File: config.mk
export PLATFORM = asap7
export DESIGN_NAME = cache_refill_ctrl
export DESIGN_NICKNAME = d
export VERILOG_FILES = /design/src/rtl/cache_pkg.sv /design/src/rtl/line_beat_shifter.sv /design/src/rtl/cache_refill_ctrl.sv
export SDC_FILE = /design/constraint.sdc
export NUM_CORES = 1
export LEC_CHECK = 0
export BUFFER_PORTS_ARGS = -buffer_cell BUFx4_ASAP7_75t_R
export CORE_MARGIN = 1
export CORE_UTILIZATION = 51
export CORNER = BC
export DETAILED_ROUTE_END_ITERATION = 8
export PLACE_DENSITY = 0.88
export SLEW_MARGIN = 20
export SYNTH_ARGS = -nofsm -noshare
export SYNTH_HDL_FRONTEND = slang
export SYNTH_SLANG_ARGS = --single-unit
File: constraint.sdc
# times in ps, capacitances in fF
create_clock -name clk -period 270 [get_ports clk]
set_input_delay 27 -clock clk [delete_from_list [all_inputs] [get_ports clk]]
set_output_delay 27 -clock clk [all_outputs]
set_load 2 [all_outputs]
File: src/rtl/cache_pkg.sv
// -----------------------------------------------------------------------------
// cache_pkg
// Shared definitions for the cache miss/refill path:
//   - geometry constants (tag/index/offset widths, line and memory beat widths)
//   - refill controller state encoding
//   - address field helpers (tag/index extraction, line-aligned address build)
// Optional feature macro: CACHE_WRITEBACK_EN adds the writeback states.
// -----------------------------------------------------------------------------
package cache_pkg;

  localparam int ADDR_W   = 32;
  localparam int TAG_W    = 23;
  localparam int IDX_W    = 6;
  localparam int OFFSET_W = 3;
  localparam int LINE_W   = 64;
  localparam int MEM_W    = 16;
  localparam int BEATS    = LINE_W / MEM_W;
  localparam int CNT_W    = $clog2(BEATS);

  // Writeback states exist only in a write-back build; the write-through
  // build never encodes them.
  typedef enum logic [2:0] {
    ST_IDLE    = 3'd0,
    ST_RD_REQ  = 3'd1,
    ST_RD_DATA = 3'd2,
`ifdef CACHE_WRITEBACK_EN
    ST_WB_REQ  = 3'd4,
    ST_WB_DATA = 3'd5,
`endif
    ST_FILL    = 3'd3
  } state_e;

  function automatic logic [TAG_W-1:0] addr_tag(input logic [ADDR_W-1:0] addr);
    return addr[ADDR_W-1 -: TAG_W];
  endfunction

  function automatic logic [IDX_W-1:0] addr_index(input logic [ADDR_W-1:0] addr);
    return addr[OFFSET_W +: IDX_W];
  endfunction

  function automatic logic [ADDR_W-1:0] line_addr(input logic [TAG_W-1:0] tag,
                                                  input logic [IDX_W-1:0] idx);
    return {tag, idx, {OFFSET_W{1'b0}}};
  endfunction

endpackage

File: src/rtl/line_beat_shifter.sv
// -----------------------------------------------------------------------------
// line_beat_shifter
// One cache line register shared by writeback serialization and refill
// assembly. Beat 0 occupies the least significant MEM_W bits.
// Ports:
//   clk, rst_n    clock, async active-low reset (clears the line)
//   i_load        parallel load of i_load_data (victim line capture)
//   i_load_data   full line to load
//   i_wr_en       write i_wr_beat into slot i_beat_idx (refill); load wins
//   i_beat_idx    beat slot for both read and write
//   i_wr_beat     incoming refill beat
//   o_rd_beat     beat at slot i_beat_idx (writeback data)
//   o_line        whole line (fill data)
// -----------------------------------------------------------------------------
module line_beat_shifter
  import cache_pkg::*;
(
  input  logic              clk,
  input  logic              rst_n,
  input  logic              i_load,
  input  logic [LINE_W-1:0] i_load_data,
  input  logic              i_wr_en,
  input  logic [CNT_W-1:0]  i_beat_idx,
  input  logic [MEM_W-1:0]  i_wr_beat,
  output logic [MEM_W-1:0]  o_rd_beat,
  output logic [LINE_W-1:0] o_line
);

  logic [LINE_W-1:0] r_line;

  // NOTE: the line is a plain register, not an array macro, so it is reset
  // here; that keeps fill_data/mem_wdata at zero while in reset.
  always_ff @(posedge clk or negedge rst_n) begin
    if (!rst_n) begin
      r_line <= '0;
    end else if (i_load) begin
      r_line <= i_load_data;
    end else if (i_wr_en) begin
      // NOTE: non-blocking assignments in clocked blocks, so every flop
      // samples pre-edge values regardless of statement order.
      for (int b = 0; b < BEATS; b++) begin
        if (i_beat_idx == CNT_W'(b)) r_line[b*MEM_W +: MEM_W] <= i_wr_beat;
      end
    end
  end

  always_comb begin
    // NOTE: default first so no path leaves the output unassigned (no latch).
    o_rd_beat = '0;
    for (int b = 0; b < BEATS; b++) begin
      if (i_beat_idx == CNT_W'(b)) o_rd_beat = r_line[b*MEM_W +: MEM_W];
    end
  end

  assign o_line = r_line;

endmodule

File: src/rtl/cache_refill_ctrl.sv
// -----------------------------------------------------------------------------
// cache_refill_ctrl
// Miss-side controller for a 2-way, 64-set cache with 64-bit lines. On an
// accepted miss it optionally writes back a dirty victim, reads the missing
// line as BEATS serial beats, then issues a single-cycle array fill.
// Optional feature macro: CACHE_WRITEBACK_EN (dirty-victim writeback). When
// undefined the cache is write-through: victim_dirty/victim_data are ignored
// and the mem_w* channel is tied off.
// Ports:
//   clk, rst_n                     clock, async active-low reset
//   miss_valid/miss_ready          miss handshake; miss_addr {tag,index,offset}
//   victim_way/valid/dirty/tag/data victim state, sampled at miss acceptance
//   mem_req_valid/ready/we/addr    memory request (line-aligned address)
//   mem_wdata/wvalid/wready        writeback beat channel
//   mem_rdata/mem_rvalid           read beat channel (no backpressure)
//   fill_we/way/index/tag/data/dirty  one-cycle array fill
//   busy                           controller not idle
// All outputs decode registered state only.
// -----------------------------------------------------------------------------
module cache_refill_ctrl
  import cache_pkg::*;
(
  input  logic              clk,
  input  logic              rst_n,
  input  logic              miss_valid,
  output logic              miss_ready,
  input  logic [ADDR_W-1:0] miss_addr,
  input  logic              victim_way,
  input  logic              victim_valid,
  input  logic              victim_dirty,
  input  logic [TAG_W-1:0]  victim_tag,
  input  logic [LINE_W-1:0] victim_data,
  output logic              mem_req_valid,
  input  logic              mem_req_ready,
  output logic              mem_req_we,
  output logic [ADDR_W-1:0] mem_req_addr,
  output logic [MEM_W-1:0]  mem_wdata,
  output logic              mem_wvalid,
  input  logic              mem_wready,
  input  logic [MEM_W-1:0]  mem_rdata,
  input  logic              mem_rvalid,
  output logic              fill_we,
  output logic              fill_way,
  output logic [IDX_W-1:0]  fill_index,
  output logic [TAG_W-1:0]  fill_tag,
  output logic [LINE_W-1:0] fill_data,
  output logic              fill_dirty,
  output logic              busy
);

  state_e            r_state;
  state_e            w_state_nxt;
  logic [CNT_W-1:0]  r_cnt;
  logic [TAG_W-1:0]  r_tag;
  logic [IDX_W-1:0]  r_index;
  logic              r_way;

  logic              w_accept;
  logic              w_cnt_last;
  logic              w_beat_wr;
  logic              w_wb_step;
  logic              w_load;
  logic [MEM_W-1:0]  w_rd_beat;
  logic [LINE_W-1:0] w_line;
  logic              w_unused;

  assign w_accept   = (r_state == ST_IDLE) && miss_valid;
  assign w_cnt_last = (r_cnt == CNT_W'(BEATS - 1));
  assign w_beat_wr  = (r_state == ST_RD_DATA) && mem_rvalid;

`ifdef CACHE_WRITEBACK_EN
  logic [TAG_W-1:0] r_vtag;

  // The victim line is loaded on every acceptance; a clean miss simply
  // overwrites it with refill beats.
  assign w_load    = w_accept;
  assign w_wb_step = (r_state == ST_WB_DATA) && mem_wready;
  assign w_unused  = ^miss_addr[OFFSET_W-1:0];

  always_ff @(posedge clk or negedge rst_n) begin
    if (!rst_n)        r_vtag <= '0;
    else if (w_accept) r_vtag <= victim_tag;
  end
`else
  assign w_load    = 1'b0;
  assign w_wb_step = 1'b0;
  assign w_unused  = ^{miss_addr[OFFSET_W-1:0], victim_valid, victim_dirty,
                       victim_tag, victim_data, mem_wready, w_rd_beat};
`endif

  line_beat_shifter u_line (
    .clk         (clk),
    .rst_n       (rst_n),
    .i_load      (w_load),
    .i_load_data (victim_data),
    .i_wr_en     (w_beat_wr),
    .i_beat_idx  (r_cnt),
    .i_wr_beat   (mem_rdata),
    .o_rd_beat   (w_rd_beat),
    .o_line      (w_line)
  );

  always_ff @(posedge clk or negedge rst_n) begin
    if (!rst_n) r_state <= ST_IDLE;
    else        r_state <= w_state_nxt;
  end

  // Shared beat counter; the last beat of either phase returns it to 0.
  always_ff @(posedge clk or negedge rst_n) begin
    if (!rst_n) begin
      r_cnt <= '0;
    end else if (w_beat_wr || w_wb_step) begin
      r_cnt <= w_cnt_last ? '0 : r_cnt + 1'b1;
    end
  end

  always_ff @(posedge clk or negedge rst_n) begin
    if (!rst_n) begin
      r_tag   <= '0;
      r_index <= '0;
      r_way   <= 1'b0;
    end else if (w_accept) begin
      r_tag   <= addr_tag(miss_addr);
      r_index <= addr_index(miss_addr);
      r_way   <= victim_way;
    end
  end

  always_comb begin
    w_state_nxt   = r_state;
    miss_ready    = 1'b0;
    mem_req_valid = 1'b0;
    mem_req_we    = 1'b0;
    mem_req_addr  = '0;
    mem_wvalid    = 1'b0;
    mem_wdata     = '0;
    fill_we       = 1'b0;
    fill_way      = 1'b0;
    fill_index    = '0;
    fill_tag      = '0;
    fill_data     = '0;

    case (r_state)
      ST_IDLE: begin
        miss_ready = 1'b1;
        if (miss_valid) begin
`ifdef CACHE_WRITEBACK_EN
          w_state_nxt = (victim_valid && victim_dirty) ? ST_WB_REQ : ST_RD_REQ;
`else
          w_state_nxt = ST_RD_REQ;
`endif
        end
      end
`ifdef CACHE_WRITEBACK_EN
      ST_WB_REQ: begin
        mem_req_valid = 1'b1;
        mem_req_we    = 1'b1;
        mem_req_addr  = line_addr(r_vtag, r_index);
        if (mem_req_ready) w_state_nxt = ST_WB_DATA;
      end
      ST_WB_DATA: begin
        mem_wvalid = 1'b1;
        mem_wdata  = w_rd_beat;
        if (mem_wready && w_cnt_last) w_state_nxt = ST_RD_REQ;
      end
`endif
      ST_RD_REQ: begin
        mem_req_valid = 1'b1;
        mem_req_addr  = line_addr(r_tag, r_index);
        if (mem_req_ready) w_state_nxt = ST_RD_DATA;
      end
      ST_RD_DATA: begin
        if (mem_rvalid && w_cnt_last) w_state_nxt = ST_FILL;
      end
      ST_FILL: begin
        fill_we     = 1'b1;
        fill_way    = r_way;
        fill_index  = r_index;
        fill_tag    = r_tag;
        fill_data   = w_line;
        w_state_nxt = ST_IDLE;
      end
      default: w_state_nxt = ST_IDLE;
    endcase
  end

  assign fill_dirty = 1'b0;
  assign busy       = (r_state != ST_IDLE);

endmodule

File: asap7_excerpts/config.mk
# Some lines of asap7/config.mk
# A value set with ?= is a default, which the design's own settings replace.
export DONT_USE_CELLS          = *x1p*_ASAP7* *xp*_ASAP7*
export DONT_USE_CELLS          += SDF* ICG*
export IO_PLACER_H             ?= M4
export IO_PLACER_V             ?= M5
export MIN_ROUTING_LAYER       ?= M2
export MIN_CLK_ROUTING_LAYER   ?= M4
export MAX_ROUTING_LAYER       ?= M7
File: asap7_excerpts/tech.lef
# Some lines of asap7/lef/asap7_tech_1x_201209.lef
LAYER M1
  TYPE ROUTING ;
  DIRECTION VERTICAL ;
  PITCH 0.036 ;
  WIDTH 0.018 ;
END M1
LAYER M2
  TYPE ROUTING ;
  DIRECTION HORIZONTAL ;
  WIDTH 0.018 ;
  PITCH 0.045 0.036 ;
END M2
LAYER M3
  TYPE ROUTING ;
  DIRECTION VERTICAL ;
  PITCH 0.036 ;
  WIDTH 0.018 ;
END M3
LAYER M4
  TYPE ROUTING ;
  DIRECTION HORIZONTAL ;
  PITCH 0.048 ;
  WIDTH 0.024 ;
END M4
LAYER M5
  TYPE ROUTING ;
  DIRECTION VERTICAL ;
  PITCH 0.048 ;
  WIDTH 0.024 ;
END M5
LAYER M6
  TYPE ROUTING ;
  DIRECTION HORIZONTAL ;
  PITCH 0.064 ;
  WIDTH 0.032 ;
END M6
LAYER M7
  TYPE ROUTING ;
  DIRECTION VERTICAL ;
  PITCH 0.064 ;
  WIDTH 0.032 ;
  TYPE ROUTING ;
  DIRECTION VERTICAL ;
END M7
# Some lines of asap7/lef/asap7sc7p5t_28_R_1x_220121a.lef
SITE asap7sc7p5t
  CLASS CORE ;
  SIZE 0.054 BY 0.270 ;
END asap7sc7p5t
File: asap7_excerpts/setRC.tcl
# Some lines of asap7/setRC.tcl
# kohm/um and fF/um, for estimates until the routed wires are extracted.
set_layer_rc -layer M2 -resistance 4.62311E-02 -capacitance 1.84542E-01
set_layer_rc -layer M3 -resistance 3.63251E-02 -capacitance 1.53955E-01
set_layer_rc -layer M4 -resistance 2.03083E-02 -capacitance 1.89434E-01
set_layer_rc -layer M5 -resistance 1.93005E-02 -capacitance 1.71593E-01
set_layer_rc -layer M6 -resistance 1.18619E-02 -capacitance 1.76146E-01
set_layer_rc -layer M7 -resistance 1.25311E-02 -capacitance 1.47030E-01
set_wire_rc -signal -resistance 3.23151E-02 -capacitance 1.73323E-01
set_wire_rc -clock -resistance 5.13971E-02 -capacitance 1.44549E-01
File: asap7_excerpts/cells.lib
/* Parts of the Liberty data used for synthesis and timing (excerpt, values as in the source).
   Cells: for some kinds of gate, the type with the most total area after synthesis of run 1. Some
   cells of the worst setup path after layout of run 1 are included. Some of that path's arcs have
   their delay table, with only the index points near the path's slews and loads. All files have the
   units and conditions of the first. Other cells, attributes and tables are omitted. */
/* asap7/lib/NLDM/asap7sc7p5t_AO_RVT_FF_nldm_211120.lib.gz */
library (asap7sc7p5t_AO_RVT_FF_nldm_211120) {
  delay_model : table_lookup;
  capacitive_load_unit (1,ff);
  leakage_power_unit : "1pW";
  time_unit : "1ps";
  voltage_unit : "1V";
  input_threshold_pct_fall : 50;
  input_threshold_pct_rise : 50;
  nom_temperature : 0;
  nom_voltage : 0.77;
  output_threshold_pct_fall : 50;
  output_threshold_pct_rise : 50;
  slew_lower_threshold_pct_fall : 10;
  slew_lower_threshold_pct_rise : 10;
  slew_upper_threshold_pct_fall : 90;
  slew_upper_threshold_pct_rise : 90;
  operating_conditions (PVT_0P77V_0C) {
    process : 1;
    temperature : 0;
    voltage : 0.77;
  }
  cell (AO21x1_ASAP7_75t_R) {
    area : 0.08748;
    leakage_power () {
      value : 82.0151;
    }
    pin (Y) {
      direction : output;
      function : "(A1 * A2) + (B)";
    }
    pin (A1) {
      direction : input;
      capacitance : 0.620008;
    }
    pin (A2) {
      direction : input;
      capacitance : 0.634173;
    }
    pin (B) {
      direction : input;
      capacitance : 0.634463;
    }
  }
}
/* asap7/lib/NLDM/asap7sc7p5t_INVBUF_RVT_FF_nldm_220122.lib.gz */
library (asap7sc7p5t_INVBUF_RVT_FF_nldm_211120) {
  lu_table_template (delay_template_7x7_x1) {
    variable_1 : input_net_transition;
    variable_2 : total_output_net_capacitance;
  }
  cell (BUFx3_ASAP7_75t_R) {
    area : 0.08748;
    pin (Y) {
      direction : output;
      function : "A";
      timing () {
        related_pin : "A";
        timing_sense : positive_unate;
        timing_type : combinational;
        cell_rise (delay_template_7x7_x1) {
          index_1 ("5, 10, 20, 40");
          index_2 ("23.04, 46.08");
          values ( \
            "31.7658, 52.1587", \
            "33.2555, 53.6453", \
            "35.9459, 56.3511", \
            "39.6587, 60.0748" \
          );
        }
      }
    }
    pin (A) {
      direction : input;
      capacitance : 0.693513;
    }
  }
  cell (BUFx4_ASAP7_75t_R) {
    area : 0.10206;
    pin (Y) {
      direction : output;
      function : "A";
      timing () {
        related_pin : "A";
        timing_sense : positive_unate;
        timing_type : combinational;
        cell_fall (delay_template_7x7_x1) {
          index_1 ("10, 20");
          index_2 ("2.88, 5.76");
          values ( \
            "20.4529, 23.065", \
            "23.9217, 26.5185" \
          );
        }
      }
    }
    pin (A) {
      direction : input;
      capacitance : 0.581966;
    }
  }
}
/* asap7/lib/NLDM/asap7sc7p5t_OA_RVT_FF_nldm_211120.lib.gz */
library (asap7sc7p5t_OA_RVT_FF_nldm_211120) {
  cell (OA21x2_ASAP7_75t_R) {
    area : 0.10206;
    leakage_power () {
      value : 118.393;
    }
    pin (Y) {
      direction : output;
      function : "(A1 * B) + (A2 * B)";
    }
    pin (A1) {
      direction : input;
      capacitance : 0.618357;
    }
    pin (A2) {
      direction : input;
      capacitance : 0.64849;
    }
    pin (B) {
      direction : input;
      capacitance : 0.636321;
    }
  }
}
/* asap7/lib/NLDM/asap7sc7p5t_SIMPLE_RVT_FF_nldm_211120.lib.gz */
library (asap7sc7p5t_SIMPLE_RVT_FF_nldm_250407) {
  lu_table_template (delay_template_7x7) {
    variable_1 : input_net_transition;
    variable_2 : total_output_net_capacitance;
  }
  cell (NAND2x1_ASAP7_75t_R) {
    area : 0.08748;
    cell_leakage_power : 73.0228;
    leakage_power () {
      value : 73.0228;
    }
    pin (Y) {
      direction : output;
      function : "(!A) + (!B)";
      timing () {
        related_pin : "A";
        timing_sense : negative_unate;
        timing_type : combinational;
        cell_rise (delay_template_7x7) {
          index_1 ("5, 10, 20, 40");
          index_2 ("0.72, 1.44, 2.88, 5.76");
          values ( \
            "7.75494, 9.7572, 13.6493, 21.2951", \
            "9.39398, 11.4082, 15.3268, 23.0008", \
            "12.2943, 14.6909, 18.764, 26.4519", \
            "16.4925, 19.5726, 24.8797, 33.49" \
          );
        }
      }
    }
    pin (A) {
      direction : input;
      capacitance : 1.07898;
    }
    pin (B) {
      direction : input;
      capacitance : 1.08055;
    }
  }
  cell (NOR2x1_ASAP7_75t_R) {
    area : 0.08748;
    cell_leakage_power : 45.8729;
    leakage_power () {
      value : 45.8729;
    }
    pin (Y) {
      direction : output;
      function : "(!A * !B)";
      timing () {
        related_pin : "B";
        timing_sense : negative_unate;
        timing_type : combinational;
        cell_fall (delay_template_7x7) {
          index_1 ("40, 80, 160");
          index_2 ("0.72, 1.44");
          values ( \
            "11.1162, 14.5169", \
            "14.1667, 18.6409", \
            "18.2503, 24.149" \
          );
        }
      }
    }
    pin (A) {
      direction : input;
      capacitance : 1.08944;
    }
    pin (B) {
      direction : input;
      capacitance : 1.10419;
    }
  }
}
/* asap7/lib/NLDM/asap7sc7p5t_SEQ_RVT_FF_nldm_220123.lib */
library (asap7sc7p5t_SEQ_RVT_FF_nldm_220123) {
  lu_table_template (delay_template_7x7) {
    variable_1 : input_net_transition;
    variable_2 : total_output_net_capacitance;
  }
  cell (DFFASRHQNx1_ASAP7_75t_R) {
    area : 0.37908;
    leakage_power () {
      value : 190.671;
    }
    pin (QN) {
      direction : output;
      function : "IQN";
      timing () {
        related_pin : "CLK";
        timing_sense : non_unate;
        timing_type : rising_edge;
        cell_fall (delay_template_7x7) {
          index_1 ("5, 10, 20, 40");
          index_2 ("1.44, 2.88, 5.76, 11.52");
          values ( \
            "40.4407, 46.7566, 56.3899, 71.9257", \
            "41.9779, 48.2945, 57.9249, 73.4601", \
            "44.7739, 51.0991, 60.73, 76.2625", \
            "48.9207, 55.2367, 64.8754, 80.4174" \
          );
        }
      }
    }
    pin (CLK) {
      direction : input;
      capacitance : 0.503152;
    }
    pin (D) {
      direction : input;
      capacitance : 0.623429;
    }
    pin (RESETN) {
      direction : input;
      capacitance : 0.802909;
    }
    pin (SETN) {
      direction : input;
      capacitance : 1.16446;
    }
    ff (IQN,IQNN) {
      clear : "!SETN";
      clocked_on : "CLK";
      next_state : "!D";
      preset : "!RESETN";
    }
  }
}
; ---- The excerpt's cells in the synthesized netlist of run 1
[synth_cell_usage]
columns = lib_cell, count, area_um2
row1 = DFFASRHQNx1, 98, 37.150
row2 = NOR2x1, 169, 14.784
row3 = OA21x2, 48, 4.899
row4 = NAND2x1, 50, 4.374
row5 = AO21x1, 47, 4.112
row6 = BUFx3, 6, 0.525
row7 = types not in the excerpt (16), 77, 7.654
row8 = all cells, 495, 73.498

; ---- Cell delays on the worst setup path of the routed design of run 1
; With extracted wires. A load is pins plus wire; the timer also models wire resistance, so a delay can differ from the table's value at that load.
[layout_launch]
kind = register to output
launch_clk_at_ps = 47.1
[layout_arcs]
columns = lib_cell, arc, edge_in_out, input_wire_delay_ps, input_slew_ps, output_load_fF, cell_delay_ps, out_arrival_ps
row1 = DFFASRHQNx1, CLK->QN, rise->fall, 0.0, 19.6, 3.56, 53.1, 100.2
row2 = BUFx3, A->Y, fall->fall, 0.4, 31.1, 4.84, 22.6, 123.2
row3 = NAND2x1, A->Y, fall->rise, 0.8, 13.1, 1.65, 12.9, 136.9
row4 = BUFx3, A->Y, rise->rise, 0.2, 15.8, 28.82, 32.6, 169.7
row5 = NOR2x1, B->Y, rise->fall, 12.9, 77.4, 0.79, 14.4, 196.9
row6 = BUFx4, A->Y, fall->fall, 0.1, 17.6, 2.44, 22.6, 219.6
[layout_path_end]
arrival_time_ps = 219.9
required_ps = 243.0
path_slack_ps = 23.1

==> results of run 1 <==
repair_timing:
action	CTS	global route
setup buffers	0	3
hold buffers	46	0
hold endpoints to repair	94	0
setup endpoints to repair	0	14
worst max-delay path, cell delays in order, from the launching register on:
cell	delay, ps
DFFASRHQNx1	53
BUFx3	23
NAND2x1	13
BUFx3	33
NOR2x1	14
BUFx4	23
state kept, by name, indices dropped and copies added (netlist names):
| signal | count |
|---|---|
| r_cnt | 2 |
| r_index | 6 |
| r_state | 2 |
| r_tag | 23 |
| r_way | 1 |
| u_line.o_line | 64 |
placed cells by master, fill, tap and decap left out, drive strengths merged:
| master | count |
|---|---|
| NOR2 | 169 |
| BUF | 249 |
| AND2 | 1 |
| TIELO | 22 |
| OR2 | 1 |
| OA21 | 48 |
| OA211 | 1 |
| XNOR2 | 2 |
| DFFASRHQN | 98 |
| AND5 | 1 |
| NAND2 | 50 |
| AND3 | 3 |
| INV | 13 |
| TIEHI | 98 |
| OR5 | 3 |
| AO21 | 47 |
final cells by class:
| class | count | area (um2) | area share [%] |
|---|---|---|---|
| Clock inverter | 3 | 0.248 | 0.248 |
| Timing Repair Buffer | 237 | 22.9 | 22.9 |
| Multi-Input combinational cell | 326 | 29.7 | 29.8 |
| Sequential cell | 98 | 37.1 | 37.2 |
| Tie cell | 120 | 5.25 | 5.26 |
| Tap cell | 88 | 2.57 | 2.57 |
| Clock buffer | 12 | 1.56 | 1.56 |
| Inverter | 10 | 0.496 | 0.496 |
kinds of logic after synthesis:
family / synth area share (%)
AND/OR/NAND/NOR: 27.5
other: 0.119
AO/OA/AOI/OAI: 12.4
flip-flops: 50.5
buffers and inverters: 8.95
XOR/XNOR: 0.436
path summary, 6_finish.rpt:
| path | end | startpoint | slack (ps) | depth (start not counted) |
|---|---|---|---|---|
| setup / recovery | mem_req_addr[10] | r_state[1] | 23 | 5 |
| hold reg to reg | u_line.o_line[46] | u_line.o_line[46] | 50 | 2 |
| hold / removal | r_state[0] | mem_req_ready | 4 | 3 |
| setup reg to reg | u_line.o_line[63] | r_state[0] | 66 | 6 |
| max in group asynchronous | r_tag[16] | rst_n | 217 | 1 |
| min in group asynchronous | u_line.o_line[38] | rst_n | 8 | 1 |
power groups by stage:
| stage | Sequential, mW | Clock, mW | Combinational (mW) |
|---|---|---|---|
| after floorplan | 1.23 | 0 | 0.975 |
| after global placement | 1.26 | 0 | 1.30 |
| after detailed placement | 1.27 | 0 | 1.32 |
| after CTS | 1.26 | 0.336 | 1.34 |
| after global routing | 1.26 | 0.351 | 1.42 |
| final | 1.25 | 0.333 | 1.36 |
per-stage QoR:
stage	instances	instance area, um2	hold WS, ps	worst slack [ps]
finish	894	99.9	3.86	23.1
floorplan	613	78.7	10.1	88.7
global placement	830	94.4	47.3	62.1
global route	894	99.9	1.16	16.6
detailed placement	830	94.4	47.5	60.4
CTS	891	99.6	2.56	5.83
metal layers:
layer / vias up / share of wire, % / global-route usage [%]
M1: 2022 / - / -
M2: 2851 / 35 / 22.9
M3: 396 / 46 / 18.6
M4: 93 / 15 / 5.10
M5: 2 / 4.7 / 3.16
M6: 0 / 0 / 0
M7: - / 0 / 0
==> flow_summary.toml, run 1 <==
[synth]
synth.most_common_cell = "NOR2x1"
ys_types = 22
syn_area_um2 = 73.5
ys_top_cells_by_area = "DFFASRHQNx1, NOR2x1, OA21x2, NAND2x1, AO21x1"
postSynthCellCount = 495
syn_area_per_cell_um2 = 0.148
async_reset_ff_share_pct = 100
yosysTopAreaCell = "DFFASRHQNx1"
synth.ff_latch_count = 98
synth-main-ff-cell = "DFFASRHQNx1"
ys_warn_count = 1
ys_top_cells_by_count = "NOR2x1, DFFASRHQNx1, NAND2x1, OA21x2, AO21x1"
yosysSeqAreaShare_pct = 50.5
synthDominantCellAreaShare_pct = 50.5

[critical_path]
crit_fanout = 23
critPathRequiredTime_ps = 243
startpoint_type = "flip-flop"
setup.worst_path.end_class = "output pin"
path_class = "flip-flop to output pin"
arrival_ps = 220

[power_and_ir_drop]
p_total_mw = 2.94
power.leakage_nw = 50.3
pwr_density_cell_nw_per_um2 = 29400
intPower_mw = 1.86
switching_power_mw = 1.07
swShare_pct = 36.5
comb_power_share_pct = 46.2
irDropWorstVdd_mv = 7.45
p_clk_share_pct = 11.3
power_frac_seq_pct = 42.4

[clocking]
numCtsBuffers = 9
clock_sinks = 98
root_buffer = "BUFx4"
htreeDepth = 3
path_clk_slew_ps = 20
clk_latency_ps = 47
cts_max_path_buffers = 2
cts_tree = "built"
ctsResizeCount = 0

[final_layout]
fillers = 679
area_growth_pct = 35.9
drive_gt1_share_pct = 38.3
postLayoutCoreUtil_pct = 70.4
layout.nets = 946
antenna_cells = 0

[global_route]
gr-total-overflow = 0
grt_pass1_wl_um = 2570
grt_pass1_vias = 5141
grt_start_max_net_pins = 99
grtUsageTotal_pct = 10.0

[run_status]
run_status = "completed"

[placed_design]
gp_congestion = 0.596
dp_hpwl_um = 1140
portBuffers = 177

[routing]
num_vias = 5364
drcViolationCount = 0
ant_nets = 0
m2_length_um = 556
m3WireLength_um = 725
routed_wl_um = 1590
drtIter0Drc = 103
first_pass_iters = 4
wl_per_cell_um = 1.78
wl_m4_um = 232
via_per_inst = 6.00

[sta]
slew_headroom_pct = 42.4
finalHoldViolCount = 0
setup_viol = 0
slew_violations = 0
min_period_over_period_pct = 91.4
fmax_mhz = 4050
finalSetupTns_ps = 0
worstMarginPinSlew_ps = 184
rsz0062_at_grt = "no"
fin_worst_skew_ps = 2.49
fin_crit_ps = 247

[floorplanning]
initial_core_util_pct = 51.8
dieArea_um2 = 196
die_w_um = 14.0
die_y_um = 14.0
row_count = 44
io_pins = 293
coreArea_um2 = 142

[run]
maxCapViolCount = 0

[worst_hold_path]
hold_class = "primary input to flip-flop"
No activity file was read; power rests on OpenSTA's default activity.
==> run 2, diff against run 1 <==
==> constraint.sdc (replaced) <==
# times in ps, capacitances in fF
create_clock -name clk -period 270 [get_ports clk]
set_input_delay 81 -clock clk [delete_from_list [all_inputs] [get_ports clk]]
set_output_delay 81 -clock clk [all_outputs]
set_load 2 [all_outputs]
==> flow_summary.toml, run 2 (synthesized netlist as in run 1, its figures left out) <==
[global_route]
grtUsageTotal_pct = 9.76
gr-total-overflow = 0
grt_pass1_wl_um = 2480
grt_start_max_net_pins = 38
grt_pass1_vias = 5005

[routing]
num_vias = 5273
routed_wl_um = 1610
drcViolationCount = 0
via_per_inst = 6.15
ant_nets = 0
drtIter0Drc = 90
wl_per_cell_um = 1.87
first_pass_iters = 3

[final_layout]
largest_reg_flops = 64
antenna_cells = 0
drive_gt1_share_pct = 36.8
postLayoutCoreUtil_pct = 70.7
postLayoutCellArea_um2 = 100
stdcell_count = 857
fillers = 684
area_growth_pct = 36.4
layout_common_cells = "NOR2x1, BUFx4, DFFASRHQNx1, TIEHIx1, NAND2x1"
layout.nets = 908
register_area_um2 = 37.1
multi_input_area_um2 = 30.4
final_common_cell = "NOR2x1"

[critical_path]
cp_cell_sequence = "BUFx3 -> INVx4 -> NAND2x2 -> BUFx12f -> NOR2x1 -> BUFx4f"
regToRegSetupSlack_ps = 67
slowest_delay_ps = 46
critPathRequiredTime_ps = 189
path_class = "flip-flop to output pin"
r2r-end = "u_line.o_line[0]"
arrival_ps = 190
setup.worst_path.end_class = "output pin"
worstRegToRegCells = 7
startpoint_type = "flip-flop"
timing.rr.start = "r_state[1]"
crit_fanout = 8
slowest_stage = "DFFASRHQNx1"

[floorplanning]
initial_core_util_pct = 51.8
dieArea_um2 = 196
coreArea_um2 = 142
io_pins = 293
die_y_um = 14.0
row_count = 44
die_w_um = 14.0

[clocking]
clk_latency_ps = 47
root_buffer = "BUFx4"
cts_max_path_buffers = 2
htreeDepth = 3
path_clk_slew_ps = 21
postCtsHoldBufs = 0
clock_sinks = 98
cts_tree = "built"
numCtsBuffers = 9

[power_and_ir_drop]
irDropWorstVdd_mv = 7.90
swShare_pct = 36.3
power.leakage_nw = 53.5
pwr_density_cell_nw_per_um2 = 30800
intPower_mw = 1.97
p_clk_share_pct = 12.2
power_frac_seq_pct = 40.7
switching_power_mw = 1.12
comb_power_share_pct = 47.2

[sta]
setup_ws_ps = -0.579
rsz0062_at_grt = "yes"
worstMarginPinSlew_ps = 85.4
whs_ps = 40.2
setup_viol = 3
fin_worst_skew_ps = 2.46
fin_crit_ps = 271
slew_headroom_pct = 73.3
finalHoldViolCount = 0
slew_violations = 0
fmax_mhz = 3700
min_period_over_period_pct = 100

[placed_design]
dp_hpwl_um = 1170
portBuffers = 177
pre_cts_ws_ps = 31.8
dpl.cell_count = 834
place_area_um2 = 95.2
gp_congestion = 0.588

[worst_hold_path]
hold_class = "primary input to async pin"

[run_status]
violations = "negative setup slack"
run_status = "complete, but fails checks"

[run]
maxCapViolCount = 0
run 2: cell count changes in the layout (fill, tap and decap cells not counted), sizes merged:
cell | before | now
INV | 13 | 12
BUF | 249 | 213
run 2: cell type report:
| type | instances | share of cell area, % |
|---|---|---|
| Clock buffer | 14 | 2.02 |
| Multi-Input combinational cell | 326 | 30.4 |
| Sequential cell | 98 | 37.1 |
| Inverter | 10 | 0.495 |
| Timing Repair Buffer | 199 | 22.1 |
| Clock inverter | 2 | 0.145 |
| Tap cell | 88 | 2.56 |
| Tie cell | 120 | 5.24 |
run 2: power groups by stage:
stage	registers, mW	clock network, mW	logic, mW
floorplan	1.23	0	0.975
detailed placement	1.26	0	1.34
global placement	1.26	0	1.32
global route	1.27	0.394	1.52
finish	1.26	0.376	1.46
CTS	1.24	0.380	1.37
run 2: critical path, delay by kind of cell (launching register included):
family | cells | cell delay (ps)
flops | 1 | 46
simple gates | 2 | 29
buf+inv | 4 | 59
run 2: per-layer routing:
metal | global-route usage (%) | routed length, um
M7 | 0 | 0
M3 | 18.0 | 738
M6 | 0 | 0
M4 | 5.20 | 242
M2 | 21.6 | 547
M5 | 3.65 | 76
run 2: per-stage QoR:
stage | TNS, ps | total power [mW]
final | -1.16 | 3.09
after global routing | -442 | 3.18
after CTS | -30.4 | 3.00
after detailed placement | 0 | 2.60
after global placement | 0 | 2.58
after floorplan | 0 | 2.21
run 2: worst max-delay path by stage:
stage | start | to | slack [ps] | cells after the start
floorplan | r_state[0] | fill_data[14] | 35 | 5
global placement | r_state[0] | fill_index[2] | 30 | 4
detailed placement | r_state[0] | fill_tag[10] | 32 | 4
CTS | r_state[0] | fill_tag[10] | -4 | 4
global route | r_state[1] | fill_tag[15] | -9 | 4
finish | r_state[0] | mem_req_addr[19] | -0.6 | 6
run 2: what timing repair did:
item                                    in CTS  in global routing
gates resized for setup                      7                 64
cloned                                       1                  3
pin swaps                                    0                  1
endpoints found under the setup margin     125                118
setup buffers                                1                  2
==> run 3, diff against run 2 <==
--- a/config.mk
+++ b/config.mk
@@ -5,9 +5,10 @@
 export SDC_FILE = /design/constraint.sdc
 export NUM_CORES = 1
 export LEC_CHECK = 0
+export ABC_AREA = 1
 export BUFFER_PORTS_ARGS = -buffer_cell BUFx4_ASAP7_75t_R
 export CORE_MARGIN = 1
-export CORE_UTILIZATION = 51
+export CORE_UTILIZATION = 54
 export CORNER = BC
 export DETAILED_ROUTE_END_ITERATION = 8
 export PLACE_DENSITY = 0.88
==> flow_summary.toml, run 3 <==
[power_and_ir_drop]
irDropWorstVdd_mv = 8.45
power.leakage_nw = 59.4
p_total_mw = 3.62
pwr_density_cell_nw_per_um2 = 30300

[critical_path]
critPathRequiredTime_ps = 189
crit_path_start = "r_state[0]"
arrival_ps = 192
crit_fanout = 29
worstRegToRegCells = 8
r2r-end = "u_line.o_line[63]"
setup.worst_path.end_class = "output pin"
regToRegSetupSlack_ps = 44
endpoint = "mem_req_addr[31]"
timing.rr.start = "r_state[1]"
path_class = "flip-flop to output pin"
startpoint_type = "flip-flop"

[floorplanning]
initial_core_util_pct = 55.7
dieArea_um2 = 226
coreArea_um2 = 164
row_count = 47
io_pins = 293
die_w_um = 15.0
die_y_um = 15.0

[clocking]
clock_sinks = 98
clk_latency_ps = 48
cts_max_path_buffers = 2
root_buffer = "BUFx4"
postCtsHoldBufs = 0
htreeDepth = 3
path_clk_slew_ps = 20
numCtsBuffers = 9
cts_tree = "built"

[synth]
ys_warn_count = 1
syn_area_um2 = 91.6
syn_area_per_cell_um2 = 0.133
ys_types = 22
ys_top_cells_by_area = "DFFASRHQNx1, NOR2x1, NOR3x1, AOI21x1, BUFx2"
async_reset_ff_share_pct = 100
postSynthCellCount = 688
synth.most_common_cell = "NOR2x1"
yosysSeqAreaShare_pct = 40.6
synth-main-ff-cell = "DFFASRHQNx1"
synth.ff_latch_count = 98
ys_top_cells_by_count = "NOR2x1, INVx1, DFFASRHQNx1, BUFx2, NOR3x1"
synthDominantCellAreaShare_pct = 40.6
yosysTopAreaCell = "DFFASRHQNx1"

[sta]
fin_worst_skew_ps = 2.65
finalSetupTns_ps = -24.4
slew_headroom_pct = 55.2
worstMarginPinSlew_ps = 143
fmax_mhz = 3660
rsz0062_at_grt = "yes"
setup_viol = 16
min_period_over_period_pct = 101
fin_crit_ps = 273
finalHoldViolCount = 0
setup_ws_ps = -3.46
slew_violations = 0

[final_layout]
antenna_cells = 0
final_common_cell = "BUFx4"
largest_reg_flops = 64
area_growth_pct = 30.3
stdcell_count = 1039
layout.nets = 1084
fillers = 862
drive_gt1_share_pct = 27.4
layout_common_cells = "BUFx4, NOR2x1, INVx1, DFFASRHQNx1, TIEHIx1"
postLayoutCoreUtil_pct = 72.6

[global_route]
grt_pass1_wl_um = 3090
grt_start_max_net_pins = 62
grtUsageTotal_pct = 10.6
grt_pass1_vias = 6093
gr-total-overflow = 0

[routing]
drcViolationCount = 0
routed_wl_um = 1990
wl_per_cell_um = 1.91
ant_nets = 0
drtIter0Drc = 150
via_per_inst = 6.36
first_pass_iters = 3
num_vias = 6606

[run_status]
run_status = "complete, but fails checks"
violations = "negative setup slack"

[placed_design]
gp_congestion = 0.573
dp_hpwl_um = 1480
portBuffers = 177
dpl.cell_count = 1014
pre_cts_ws_ps = 21.4

[run]
maxCapViolCount = 0

[worst_hold_path]
hold_class = "flip-flop to flip-flop"
==> run 3: changes by cell type after synthesis, sizes merged, moves of 27 or more <==
cell | before | now
OA21 | 48 | 0
INV | 10 | 106
BUF | 59 | 86
AND3 | 3 | 31
AOI21 | 0 | 64
OAI21 | 0 | 31
AO21 | 47 | 0
NOR3 | 0 | 65
==> run 3: layout make-up <==
cell class	count	area, um2	share of cell area [%]
Timing Repair Buffer	209	23.6	19.7
Clock inverter	2	0.160	0.134
Clock buffer	14	1.97	1.65
Sequential cell	98	37.1	31.1
Tie cell	120	5.25	4.40
Tap cell	94	2.74	2.30
Inverter	106	4.80	4.02
Multi-Input combinational cell	396	43.7	36.6
==> run 3: report_power, final <==
group          internal [mW]  leakage (nW)  switching (mW)  total (mW)
Clock                  0.192          1.79           0.185       0.377
Sequential             0.971          11.7           0.286        1.26
Combinational          0.814          46.0            1.17        1.99
==> run 3: critical path, cell delays in order, from the launching register on <==
cell         delay [ps]
DFFASRHQNx1          47
INVx2                12
BUFx3                29
AND3x1               25
BUFx4                19
==> run 3: layer usage <==
metal  track usage, %  routed length, um  vias to the layer above  part of all wire, %
M2               24.4                680                     3543                   34
M4               2.63                217                      118                   11
M6                  0                  0                        0                    0
M7                  0                  0                        -                    0
M1                  -                  -                     2449                    -
M3               21.0                992                      496                   50
M5               3.98                 95                        0                  4.8
==> run 3: worst min path at each step <==
stage / start / endpoint / slack [ps] / depth (start not counted)
floorplan: r_way / r_way / 38 / 1
global placement: r_way / r_way / 39 / 1
detailed placement: r_way / r_way / 39 / 1
CTS: r_way / r_way / 39 / 1
global route: r_way / r_way / 42 / 1
finish: r_way / r_way / 39 / 1
==> run 3: what timing repair did <==
| action | in CTS | in global routing |
|---|---|---|
| pin swaps | 1 | 0 |
| cloned | 1 | 2 |
| gates resized for setup | 17 | 75 |
| setup buffers | 5 | 1 |
| setup endpoints to repair | 118 | 125 |
==> run 3: logic make-up after synthesis <==
group / Yosys count / synth area share (%)
buf+inv: 192 / 12.8
other cells: 2 / 0.0955
simple gates: 300 / 34.3
compound gates: 95 / 12.1
xor+xnor: 1 / 0.175
flops: 98 / 40.6
==> run 3: through the flow <==
step / hold slack, ps / area, um2
6_report: 39.2 / 119
5_1_grt: 41.6 / 119
4_1_cts: 39.4 / 117
3_5_place_dp: 39.4 / 113
3_3_place_gp: 39.2 / 113
2_1_floorplan: 38.2 / 96.8
